## src/rtl/key_event_decoder.sv

```systemverilog
// -----------------------------------------------------------------------------
// key_event_decoder
//
// Turns the debounced key_value/key_flag pair into single-cycle gesture
// events for the UI logic: short press, long press, double click and,
// optionally, auto-repeat while the key is held after a long press.
//
// Optional feature macro: KEY_REPEAT_EN
//   defined   - LHOLD runs a repeat counter and key_repeat pulses every
//               REPEAT_CNT cycles while the key stays held.
//   undefined - repeat logic is not built, key_repeat is constant 0 and
//               REPEAT_CNT is unused.
//
// Parameters (all must satisfy 2 <= N < 2^32):
//   LONG_CNT   - hold cycles before a press becomes a long press
//   DCLICK_CNT - cycles after release to wait for a second press
//   REPEAT_CNT - auto-repeat period while long-held
//
// Ports:
//   sys_clk      in   system clock
//   sys_rst      in   synchronous active-high reset
//   key_value    in   debounced level, 0 = pressed, 1 = released
//   key_flag     in   strobe: key_value newly settled this cycle
//   short_press  out  one-cycle pulse, single short click
//   long_press   out  one-cycle pulse, hold reached LONG_CNT
//   double_click out  one-cycle pulse, second press within window
//   key_repeat   out  one-cycle pulse, auto-repeat tick
//   key_busy     out  high while a gesture is in progress
// -----------------------------------------------------------------------------
module key_event_decoder #(
  parameter int unsigned LONG_CNT   = 32'd50_000_000,
  parameter int unsigned DCLICK_CNT = 32'd12_500_000,
  parameter int unsigned REPEAT_CNT = 32'd5_000_000
) (
  input  logic sys_clk,
  input  logic sys_rst,
  input  logic key_value,
  input  logic key_flag,
  output logic short_press,
  output logic long_press,
  output logic double_click,
  output logic key_repeat,
  output logic key_busy
);

  typedef enum logic [2:0] {
    IDLE   = 3'd0,
    PRESS1 = 3'd1,
    WAIT2  = 3'd2,
    PRESS2 = 3'd3,
    LHOLD  = 3'd4
  } state_t;

  localparam logic [31:0] LONG_LAST   = 32'(LONG_CNT - 32'd1);
  localparam logic [31:0] DCLICK_LAST = 32'(DCLICK_CNT - 32'd1);
`ifdef KEY_REPEAT_EN
  localparam logic [31:0] REPEAT_LAST = 32'(REPEAT_CNT - 32'd1);
`endif

  state_t      state_q, state_d;
  logic [31:0] cnt_q, cnt_d;
  logic        short_q, short_d;
  logic        long_q, long_d;
  logic        dbl_q, dbl_d;
  logic        rep_q, rep_d;
  logic        busy_q, busy_d;

  logic        press_s;
  logic        release_s;
  logic [31:0] cnt_inc_s;

  assign press_s   = key_flag & ~key_value;
  assign release_s = key_flag & key_value;
  // Saturate so a very long hold in LHOLD can never wrap the counter.
  assign cnt_inc_s = (cnt_q == 32'hFFFF_FFFF) ? cnt_q : (cnt_q + 32'd1);

  // Next-state, counter and event-pulse decode.
  always_comb begin
    state_d = state_q;
    cnt_d   = cnt_q;
    short_d = 1'b0;
    long_d  = 1'b0;
    dbl_d   = 1'b0;
    rep_d   = 1'b0;
    case (state_q)
      IDLE: begin
        if (press_s) begin
          state_d = PRESS1;
          cnt_d   = 32'd0;
        end else begin
          cnt_d = 32'd0;
        end
      end
      PRESS1: begin
        // Release is checked first so it wins a tie with the long timeout.
        if (release_s) begin
          state_d = WAIT2;
          cnt_d   = 32'd0;
        end else if (cnt_q == LONG_LAST) begin
          state_d = LHOLD;
          cnt_d   = 32'd0;
          long_d  = 1'b1;
        end else begin
          cnt_d = cnt_inc_s;
        end
      end
      WAIT2: begin
        // Second press wins a tie with the double-click window timeout.
        if (press_s) begin
          state_d = PRESS2;
          cnt_d   = 32'd0;
        end else if (cnt_q == DCLICK_LAST) begin
          state_d = IDLE;
          cnt_d   = 32'd0;
          short_d = 1'b1;
        end else begin
          cnt_d = cnt_inc_s;
        end
      end
      PRESS2: begin
        if (release_s) begin
          state_d = IDLE;
          cnt_d   = 32'd0;
          dbl_d   = 1'b1;
        end else begin
          cnt_d = 32'd0;
        end
      end
      LHOLD: begin
        // Release wins a tie with a repeat tick: no key_repeat on release.
        if (release_s) begin
          state_d = IDLE;
          cnt_d   = 32'd0;
`ifdef KEY_REPEAT_EN
        end else if (cnt_q == REPEAT_LAST) begin
          cnt_d = 32'd0;
          rep_d = 1'b1;
`endif
        end else begin
          cnt_d = cnt_inc_s;
        end
      end
      default: begin
        state_d = IDLE;
        cnt_d   = 32'd0;
      end
    endcase
    // Busy follows the next state but also covers the cycle carrying the
    // terminating short/double pulse, so the gesture and its result overlap.
    busy_d = (state_d != IDLE) | short_d | dbl_d;
  end

  // State, counter and registered outputs.
  always_ff @(posedge sys_clk) begin
    if (sys_rst) begin
      state_q <= IDLE;
      cnt_q   <= 32'd0;
      short_q <= 1'b0;
      long_q  <= 1'b0;
      dbl_q   <= 1'b0;
      rep_q   <= 1'b0;
      busy_q  <= 1'b0;
    end else begin
      state_q <= state_d;
      cnt_q   <= cnt_d;
      short_q <= short_d;
      long_q  <= long_d;
      dbl_q   <= dbl_d;
      rep_q   <= rep_d;
      busy_q  <= busy_d;
    end
  end

  assign short_press  = short_q;
  assign long_press   = long_q;
  assign double_click = dbl_q;
  assign key_repeat   = rep_q;
  assign key_busy     = busy_q;

endmodule

```

## config.mk

```make
export PLATFORM = asap7
export DESIGN_NAME = key_event_decoder
export DESIGN_NICKNAME = d
export VERILOG_FILES = /design/src/rtl/key_event_decoder.sv
export SDC_FILE = /design/constraint.sdc
export NUM_CORES = 1
export LEC_CHECK = 0
export BUFFER_PORTS_ARGS = -buffer_cell BUFx2_ASAP7_75t_R
export CAP_MARGIN = 10
export CELL_PAD_IN_SITES_DETAIL_PLACEMENT = 0
export CELL_PAD_IN_SITES_GLOBAL_PLACEMENT = 1
export CORE_MARGIN = 3
export CORE_UTILIZATION = 44
export CORNER = BC
export DETAILED_ROUTE_END_ITERATION = 10
export PLACE_DENSITY = 0.78
export REMOVE_ABC_BUFFERS = 1
export SYNTH_ARGS = -nofsm -noshare
export SYNTH_HDL_FRONTEND = slang
export SYNTH_SLANG_ARGS = --single-unit
```

## constraint.sdc

```tcl
# times in ps, capacitances in fF
create_clock -name sys_clk -period 230 [get_ports sys_clk]
set_input_delay 23 -clock sys_clk [delete_from_list [all_inputs] [get_ports sys_clk]]
set_output_delay 23 -clock sys_clk [all_outputs]
set_load 0.5 [all_outputs]
```

After elaboration in Yosys (flattened, before gate mapping) --
Index checks and enable logic that the tools add are counted.
Operators by class: multiplexer cells 20, reduce and logical (&&, ||, !) cells 4, bitwise operators 6, add/subtract/negate cells 1, eq/ne operators 7
Operator list (count):
- 32-bit two-way mux | 6
- 32-bit one-hot mux with 3 select lines | 1
- 32-bit by 1-bit adder with 32-bit output (second input constant) | 1
- 32-bit by 24-bit equality test with 1-bit output (second input constant) | 1
- 32-bit by 26-bit equality test with 1-bit output (second input constant) | 1
- 32-bit equality test (second input constant) | 1
- 3-bit two-way mux | 6
- 3-bit one-hot mux with 4 select lines | 1
- 3-bit by 2-bit equality test with 1-bit output (second input constant) | 2
- 1-bit two-way mux | 6
- 3-bit by 1-bit equality test with 1-bit output (second input constant) | 1
- 3-bit equality test (second input constant) | 1
- 3-bit logical NOT | 1
- 3-bit nonzero test | 1
- 3-bit OR reduction | 1
- 1-bit AND | 2
- 1-bit NOT | 2
- 1-bit OR | 2
- 2-bit OR reduction | 1
Storage, ports and cells: register bits 39, bits of input ports 4

Logic depth before layout (Yosys ltp) --
Gate-level depths: netlist of run 1.
depth after elaboration 7, depth in mapped cells 9, mapped depth without buffers 6

Worst setup path after synthesis of run 1 --
OpenSTA, ideal clock, no wires.
path type reg2reg, from reg cnt_q[2], to reg cnt_q[28], library setup time 14.9 ps, setup slack -35.8 ps, stages on the path, launching flop included 9, data required time 215.1 ps, period minus slack after synthesis 265.8 ps, arrival time 250.9 ps, path through DFFHQNx1 -> OR4x1 -> BUFx3 -> OR4x1 -> OR5x1 -> BUFx3 -> OR5x1 -> XOR2x2 -> AND2x4
On the way: word-level cells in the longest chain between the ends 5, elaborated cells between the ends (all ways) 11, those cells by class add/sub: 1; eq/ne: 3; mux: 7
RTL lines:
- start, declared | line 61 | logic [31:0] cnt_q, cnt_d;
- start signal, assigned | line 165 | cnt_q <= cnt_d;
- 32-bit by 1-bit adder with 32-bit output / 32-bit equality test (equally long branches) | line 75 | assign cnt_inc_s = (cnt_q == 32'hFFFF_FFFF) ? cnt_q : (cnt_q + 32'd1);
- 32-bit two-way mux | line 75
- 32-bit two-way mux, on equally long branches | line 99, 112
- 32-bit two-way mux, on equally long branches | line 96, 109
- 32-bit one-hot mux with 3 select lines * | line 85 | case (state_q)
Mark *: on every way between the ends. The rest lies on a longest branch, timed or not. A chain may end at the register's enable or synchronous reset.

Worst setup path after layout of run 1 --
from reg cnt_q[5], to reg cnt_q[29]
The elaborated chain is that of the path after synthesis.

==> results of run 1 <==
-- metrics by stage --
step	total power, mW	setup slack, ps	utilization
5_1_grt	0.4673	-20.36	0.5937
3_5_place_dp	0.2975	-20.07	0.5577
6_report	0.4563	-10.13	0.5937
3_3_place_gp	0.2975	-19.28	0.5577
2_1_floorplan	0.2881	-63.27	-
4_1_cts	0.4553	-11.29	0.5885
-- final cells by class --
| type | count | share of cell area |
|---|---|---|
| multi-input combinational | 161 | 0.4523 |
| sequential | 39 | 0.3000 |
| timing repair buffer | 65 | 0.1581 |
| tap | 58 | 0.04462 |
| inverter | 20 | 0.02308 |
| clock buffer | 7 | 0.01885 |
| clock inverter | 1 | 0.001923 |
| tie | 1 | 0.001154 |
-- cell families (layout without fill, tap and decap cells) --
| kind of cell | count (synthesis) | after routing | synth area share |
|---|---|---|---|
| XOR/XNOR | 12 | 12 | 0.06458 |
| other | 1 | 1 | 0.001468 |
| AND/OR/NAND/NOR | 115 | 115 | 0.3694 |
| AO/OA/AOI/OAI | 33 | 34 | 0.1257 |
| flip-flops | 39 | 39 | 0.3816 |
| buffers and inverters | 31 | 93 | 0.05724 |
-- layer usage --
metal  global-route usage  routed length [um]  vias up
M5                0.01130                  16        0
M1                      -                   -      961
M3                0.07918                 306       85
M2                0.08110                 255     1310
M6                      0                   0        0
M7                      0                   0        -
M4                0.01132                  32       10
-- layout by cell type (no fill, tap or decap) --
cell type,Yosys,routed
AND4x1_ASAP7_75t_R,5,5
OR3x1_ASAP7_75t_R,16,16
AND3x1_ASAP7_75t_R,21,21
NOR3x1_ASAP7_75t_R,1,1
TIELOx1_ASAP7_75t_R,1,1
BUFx3_ASAP7_75t_R,2,46
BUFx6f_ASAP7_75t_R,0,8
BUFx2_ASAP7_75t_R,9,16
AND3x2_ASAP7_75t_R,1,1
INVx1_ASAP7_75t_R,20,20
AO21x1_ASAP7_75t_R,2,2
OR4x1_ASAP7_75t_R,23,23
NAND3x1_ASAP7_75t_R,1,1
OA211x2_ASAP7_75t_R,5,6
OR5x1_ASAP7_75t_R,11,11
DFFHQNx1_ASAP7_75t_R,39,39
AO221x1_ASAP7_75t_R,1,1
NAND2x1_ASAP7_75t_R,14,14
AND2x4_ASAP7_75t_R,1,7
XNOR2x2_ASAP7_75t_R,2,2
BUFx4f_ASAP7_75t_R,0,1
OAI21x1_ASAP7_75t_R,12,12
AND2x2_ASAP7_75t_R,11,5
AOI21x1_ASAP7_75t_R,2,2
AO22x1_ASAP7_75t_R,2,2
OA21x2_ASAP7_75t_R,7,7
BUFx12_ASAP7_75t_R,0,1
NOR2x1_ASAP7_75t_R,4,4
INVx3_ASAP7_75t_R,0,1
XOR2x2_ASAP7_75t_R,10,10
OR2x2_ASAP7_75t_R,6,6
AO32x1_ASAP7_75t_R,2,2
-- flip-flops by register name (all words and copies together) (netlist names) --
register	count
long_press	1
cnt_q	32
state_q	3
key_busy	1
double_click	1
short_press	1
-- path summary, 6_finish.rpt --
path	start	end	slack [ps]	cells after the start
worst max register to register	cnt_q[5]	cnt_q[29]	-10	7
worst min register to register	cnt_q[30]	cnt_q[30]	49	2
worst min-delay path	sys_rst	state_q[2]	3	3
worst max-delay path	cnt_q[5]	cnt_q[29]	-10	7
-- synth_stat cells --
cell type and instances:
AND2x4_ASAP7_75t_R 1, NAND2x1_ASAP7_75t_R 14, OA21x2_ASAP7_75t_R 7, DFFHQNx1_ASAP7_75t_R 39
OA211x2_ASAP7_75t_R 5, AO221x1_ASAP7_75t_R 1, OR4x1_ASAP7_75t_R 23, AND3x1_ASAP7_75t_R 21
NAND3x1_ASAP7_75t_R 1, OAI21x1_ASAP7_75t_R 12, TIELOx1_ASAP7_75t_R 1, NOR3x1_ASAP7_75t_R 1
AND4x1_ASAP7_75t_R 5, AOI21x1_ASAP7_75t_R 2, INVx1_ASAP7_75t_R 20, AND2x2_ASAP7_75t_R 11
OR2x2_ASAP7_75t_R 6, NOR2x1_ASAP7_75t_R 4, AND3x2_ASAP7_75t_R 1, XOR2x2_ASAP7_75t_R 10
AO22x1_ASAP7_75t_R 2, AO32x1_ASAP7_75t_R 2, BUFx2_ASAP7_75t_R 9, BUFx3_ASAP7_75t_R 2
OR3x1_ASAP7_75t_R 16, AO21x1_ASAP7_75t_R 2, OR5x1_ASAP7_75t_R 11, XNOR2x2_ASAP7_75t_R 2
-- worst max-delay path: stages, from the launching register on --
cell and delay [ps]:
DFFHQNx1_ASAP7_75t_R 47, OR4x1_ASAP7_75t_R 32, OR4x1_ASAP7_75t_R 30, OR5x1_ASAP7_75t_R 45
OR5x1_ASAP7_75t_R 36, BUFx3_ASAP7_75t_R 17, OAI21x1_ASAP7_75t_R 8, AND3x2_ASAP7_75t_R 20
-- what timing repair did --
item / 4_1_cts / 5_1_grt
pin swaps: 21 / 9
endpoints found under the setup margin: 17 / 30
cloned: 3 / 0
resized for setup: 11 / 3
endpoints found under the hold margin: 4 / 1
hold buffers: 3 / 1
setup buffers: 3 / 1
-- power by group --
part           internal, mW  total (mW)  switching, mW
clock                0.0717       0.162         0.0903
combinational        0.0192      0.0365         0.0173
sequential            0.257       0.258        0.00129
==> metrics list, run 1 <==
* Worst Clk Skew: slightly above 5 ps
- Along the worst path, the maximum fanout reaches 6.
* Post-synthesis sequential element count: 39
- Measured along the y axis, the die boundary spans ~14 um.
- For this design the top-level I/O count stands at 9.
- Effective utilization at floorplan: 0.4668
* Worst-case hold slack: ~2.6 ps
- The tightest min-delay check is of the in -> reg type.
- Across every metal layer, demand over resource in global routing totals 0.03805.
- Cell Pwr Density: about 12000 nW/um^2
* Num CTS Buffers: 5
* Total length of routed wires: between 600 and 700 um
- Maximum ir drop on the vdd rail: approximately 2.9 mV
* Flip-flop and latch area: between 10 and 15 um^2
* Average cell area after synthesis: around 0.13 um^2
* Number of inserted filler cells in the final layout: 348
- Placed instance count: approximately 330
- The repair_antennas step left the layout with diodes totalling 0.
- No sink is reached through more buffers than the 2 on the longest clock path.
* Detailed Route Iter0 Violations: 34
* Maximum number of pins on one net before global-route repair: 13
- The initialized floorplan defines 29 standard-cell rows.
- Root Buffer Master: BUFx2_ASAP7_75t_R
- STA puts the critical path data arrival time at about 270 ps.
* First-pass GRT wire length: a little over 1000 um
- Final sum of negative setup slack: -118.4 ps
- The final layout contains roughly 300 nets.
- Maxcap violations: 0
- The floorplan step defined a die boundary enclosing 202.5 um^2.
- The clock drives 39 sinks.
- Layout overhead on the synthesized area: 27.20%
* Via count of the first global-routing pass: about 2300
* 1st-pass router iterations: 3
* Half-perimeter wire length after detailed placement: roughly 450 um
- Excluding fillers, the count of instances in the completed layout stands at 352.
* Via count: approximately 2400
- Die boundary width: roughly 14 um
- After clock tree synthesis, the clock-pin slew on the worst setup and hold paths is between 20 and 30 ps.
- Static leakage power: ~28 nW
- The max-slew violation count is 0.
- Failing checks: negative setup slack
- Post-synth top area cell: DFFHQNx1_ASAP7_75t_R
- Classification of the worst setup path: reg -> reg
* Global placer's final weighted congestion: 0.5506
* Number of standard cells after synthesis: between 200 and 250
- The later pin in the worst-skew pair is clocked with a latency of approximately 41 ps.
- Measured against its own limit, the worst slew margin works out to 0.8629.
* Port bufs: 7
- Avg WL per Cell: roughly 1.7 um
* Total non-filler cell area in the finished layout: 37.91 um^2
- In the post-route analysis, the smallest setup slack over all paths is -10.13 ps.
- The floorplan step defined a core boundary enclosing approximately 64 um^2.
- Area taken by multi-input logic gates: 17.15 um^2
* RSZ-0062 raised after global routing: true
- Yosys top cell area share: 0.3816
- Area post-placement: 35.60 um^2
* Period utilisation layout: 1.044
* Actual transition at the worst max-transition pin: between 40 and 50 ps
- After detailed routing, the number of remaining DRC violations is 0.
* Required time of the critical path: approximately 260 ps
- Dividing the detail-routed via count by the number of cells gives slightly below 7.
* Clock tree from TritonCTS: done
- Hold Violations, Final: 0
- The count of nets left with antenna violations once routing finished came out at 0.
- The cell area that synthesis handed to floorplanning was between 20 and 30 um^2.
* Grt ovf: 0
- Counting I/O delays and the setup requirement, the final critical path takes between 200 and 250 ps.
- Derived from the worst setup path, the maximum achievable clock frequency is ~4.2 GHz.
- The run finished, with violations left.
- Fraction of final layout cells with drive strength greater than 1: 0.3980
- The share of the Yosys chip area taken by registers is 0.3816.
- CTS H-tree depth: 2
- Count of different cell masters after synthesis: 28
* Yosys warnings: 1
- Final number of setup-violating endpoints: 28
* Cells taking the most area after synthesis: DFFHQNx1_ASAP7_75t_R, OR4x1_ASAP7_75t_R, AND3x1_ASAP7_75t_R, XOR2x2_ASAP7_75t_R, OAI21x1_ASAP7_75t_R
- Nature of the critical path startpoint: flip-flop
- The worst setup path is captured at a flip-flop.
(Power assumes the default switching activity.)
==> run 2, diff against run 1 <==
--- a/config.mk
+++ b/config.mk
@@ -9,11 +9,12 @@
 export CAP_MARGIN = 10
 export CELL_PAD_IN_SITES_DETAIL_PLACEMENT = 0
 export CELL_PAD_IN_SITES_GLOBAL_PLACEMENT = 1
-export CORE_MARGIN = 3
+export CORE_MARGIN = 1
 export CORE_UTILIZATION = 44
 export CORNER = BC
 export DETAILED_ROUTE_END_ITERATION = 10
-export PLACE_DENSITY = 0.78
+export MAX_ROUTING_LAYER = M5
+export PLACE_DENSITY_LB_ADDON = 0.1
 export REMOVE_ABC_BUFFERS = 1
 export SYNTH_ARGS = -nofsm -noshare
 export SYNTH_HDL_FRONTEND = slang
==> run 2 against run 1 <==
The flow still finishes with violations (negative setup slack). Core utilization fell by 2.8 points. Global-route usage rose by 6.1 points. Hold slack got worse by 0.079 ps. Maximum frequency fell by 1.5%. Worst setup slack got worse by 3.6 ps. Sequential share of layout area rose by 0.50 points. Wire length rose by 4.6%. Count of clock-buffer cells in the layout fell by 1. First-iteration DRC count rose by 56%. Highest routed layer unchanged.
==> metrics list, run 2 (synthesis gave the netlist of run 1 again) <==
- Derived from the worst setup path, the maximum achievable clock frequency is 4.103 GHz.
* Maxcap violations: 0
- The die covers ~100 um^2.
- Final number of setup-violating endpoints: 16
- Total non-filler cell area in the finished layout: 37.34 um^2
- Number of primary I/O pins: 9
- Status: finished with violations
- TritonCTS Sinks: 39
- After detailed routing, the M4 layer carries roughly 35 um of wire.
* M3 wirelength from detailed routing: about 340 um
- DRC violation count after routing: 0
- In the layout the commonest cells are BUFx3_ASAP7_75t_R, DFFHQNx1_ASAP7_75t_R, OR4x1_ASAP7_75t_R, AND3x1_ASAP7_75t_R, INVx1_ASAP7_75t_R.
- The net count of the finished layout is 298.
* Clock tree from TritonCTS: done
* Shortest period the worst path allows: about 240 ps
- Antenna diode count: 0
- Largest register by flop count: cnt_q
- Port buffering added 7 buffers.
- Across the VDD grid, the largest voltage drop is 2.594 mV.
* Clock insertion delay at the later pin of the skew report: 38 ps
- Relative slew slack: 0.8572
- Antenna violation net count after detailed routing: 0
- Of the available clock period, the critical path in the final layout requires 1.060.
* Type of element capturing the critical path: flip-flop
- In the final routing, the length of wire on M2 measures 246 um.
* Area post-placement: about 35 um^2
- Flip-flop count of the largest register, all copies and words added: 32
- Across the routed clock network, the largest skew measured is approximately 3.1 ps.
- The hold violation count in the final report came to 0.
- Buffer levels on the longest clock path: 2
* Path class of the lowest-slack min-delay path: in -> reg
* Registers with the most flip-flops: cnt_q: 32 flops, state_q: 3 flops
* Total core area: 66.05 um^2
- For this configuration, the core starts out at a cell density of 0.4512.
- The H-tree was split into 2 levels.
- Hold is met by 2.514 ps.
* Root Buffer Master: BUFx2_ASAP7_75t_R
* Required time of the critical path: around 260 ps
- Die boundary width: 10.23 um
* Total length of routed wires: between 600 and 700 um
* First-pass GRT wire length: 1010 um
* Flip-flop and latch area: about 11 um^2
* Maximum number of pins on one net before global-route repair: 18
- Num CTS Buffers: 5
- Compared with the post-synthesis result, the final layout area differs by 25.29%.
- Most used routing layer: M3
- In this run the static leakage power is 27.81 nW.
- Setup repair after global routing could not meet its margin everywhere.
- Detailed placement finished with a half-perimeter wire length of between 400 and 500 um.
* Detailed Route Iter0 Violations: 53
* 1st-pass router iterations: 4
- The number of global-route vias before repair was between 2000 and 2500.
- For the pin with the worst max-slew slack, the measured transition is between 40 and 50 ps.
* Failing checks: negative setup slack
- Via count: 2360
* Avg WL per Cell: ~1.8 um
- Grt ovf: 0
* Nature of the critical path startpoint: flip-flop
- Final Max Slew Viols: 0
* Classification of the worst setup path: reg -> reg
* Height of the die: between 10 and 15 um
- Across every metal layer, demand over resource in global routing totals 0.09883.
- Drt via density: roughly 6.7
- Fraction of final layout cells with drive strength greater than 1: 0.4027
- Once routing completed, OpenROAD measured the worst setup slack at -13.71 ps.
- For this run, global-route usage on M3 was measured as 0.1688.
- Area taken by multi-input logic gates: around 17 um^2
- Leaving out fill and tap cells, the most frequent cell in the layout is BUFx3_ASAP7_75t_R.
* Clock transition at the registers of the reported paths: 25 ps
* M2 GRT Util: 0.1595
- Dividing total power by cell area gives a power density of about 11000 nW/um^2.
- Number of inserted filler cells in the final layout: around 360
- Global placer's final weighted congestion: roughly 0.6
- For this run, global-route usage on M4 was measured as 0.01923.
* Critical-path maximum fanout: 5
- The initialized floorplan defines 30 standard-cell rows.
* Worst EP arrival: around 270 ps
run 2: changes by cell type in the layout (fill, tap and decap cells not counted), sizes merged:
cell,change
INV,-1
run 2: power breakdown:
group | total [mW] | switching (mW) | internal (mW)
Clock | 0.113 | 0.0783 | 0.0351
Combinational | 0.0337 | 0.0169 | 0.0168
Sequential | 0.258 | 0.00141 | 0.256
Total | 0.405 | 0.0965 | 0.308
run 2: worst max-delay path, cell delays in order, from the launching register on:
cell	delay, ps
DFFHQNx1_ASAP7_75t_R	44
OR4x1_ASAP7_75t_R	31
OR4x1_ASAP7_75t_R	34
OR5x1_ASAP7_75t_R	45
BUFx3_ASAP7_75t_R	19
OR3x1_ASAP7_75t_R	23
XOR2x2_ASAP7_75t_R	24
AND2x2_ASAP7_75t_R	14
run 2: layer usage:
layer	part of all wire	up-vias
M4	0.055	14
M3	0.54	96
M1	-	961
M6	0	0
M7	0	-
M2	0.38	1289
M5	0.019	0
run 2: timing repair:
action	in CTS	in global routing
cloned	0	2
endpoints found under the setup margin	30	30
endpoints found under the hold margin	4	0
pin swaps	10	12
setup buffers	2	9
gates resized for setup	1	7
hold buffers	3	0
run 2: cell type report:
type | instances | area share
inverters | 20 | 0.02343
repair buffers | 66 | 0.1585
well taps | 60 | 0.04686
tie cells | 1 | 0.001171
clock buffers | 6 | 0.01171
multi-input cells | 161 | 0.4533
flip-flops and latches | 39 | 0.3050
run 2: path summary, 6_finish.rpt:
kind | startpoint | end | slack, ps | depth (start not counted)
setup / recovery | cnt_q[6] | cnt_q[23] | -14 | 7
hold / removal | key_flag | state_q[1] | 3 | 2
setup reg to reg | cnt_q[6] | cnt_q[23] | -14 | 7
hold reg to reg | cnt_q[31] | cnt_q[31] | 50 | 2
run 2: per-stage QoR:
| stage | cells | setup TNS [ps] | power (mW) | setup slack [ps] | utilization |
|---|---|---|---|---|---|
| 2_1_floorplan | 220 | -1201 | 0.2881 | -63.27 | - |
| 3_3_place_gp | 331 | -222.5 | 0.2972 | -19.86 | 0.5329 |
| 3_5_place_dp | 331 | -271.8 | 0.2977 | -21.38 | 0.5329 |
| 4_1_cts | 342 | -72.39 | 0.4039 | -11.61 | 0.5457 |
| 5_1_grt | 353 | -171.9 | 0.4164 | -15.95 | 0.5653 |
| 6_report | 353 | -93.61 | 0.4048 | -13.71 | 0.5653 |
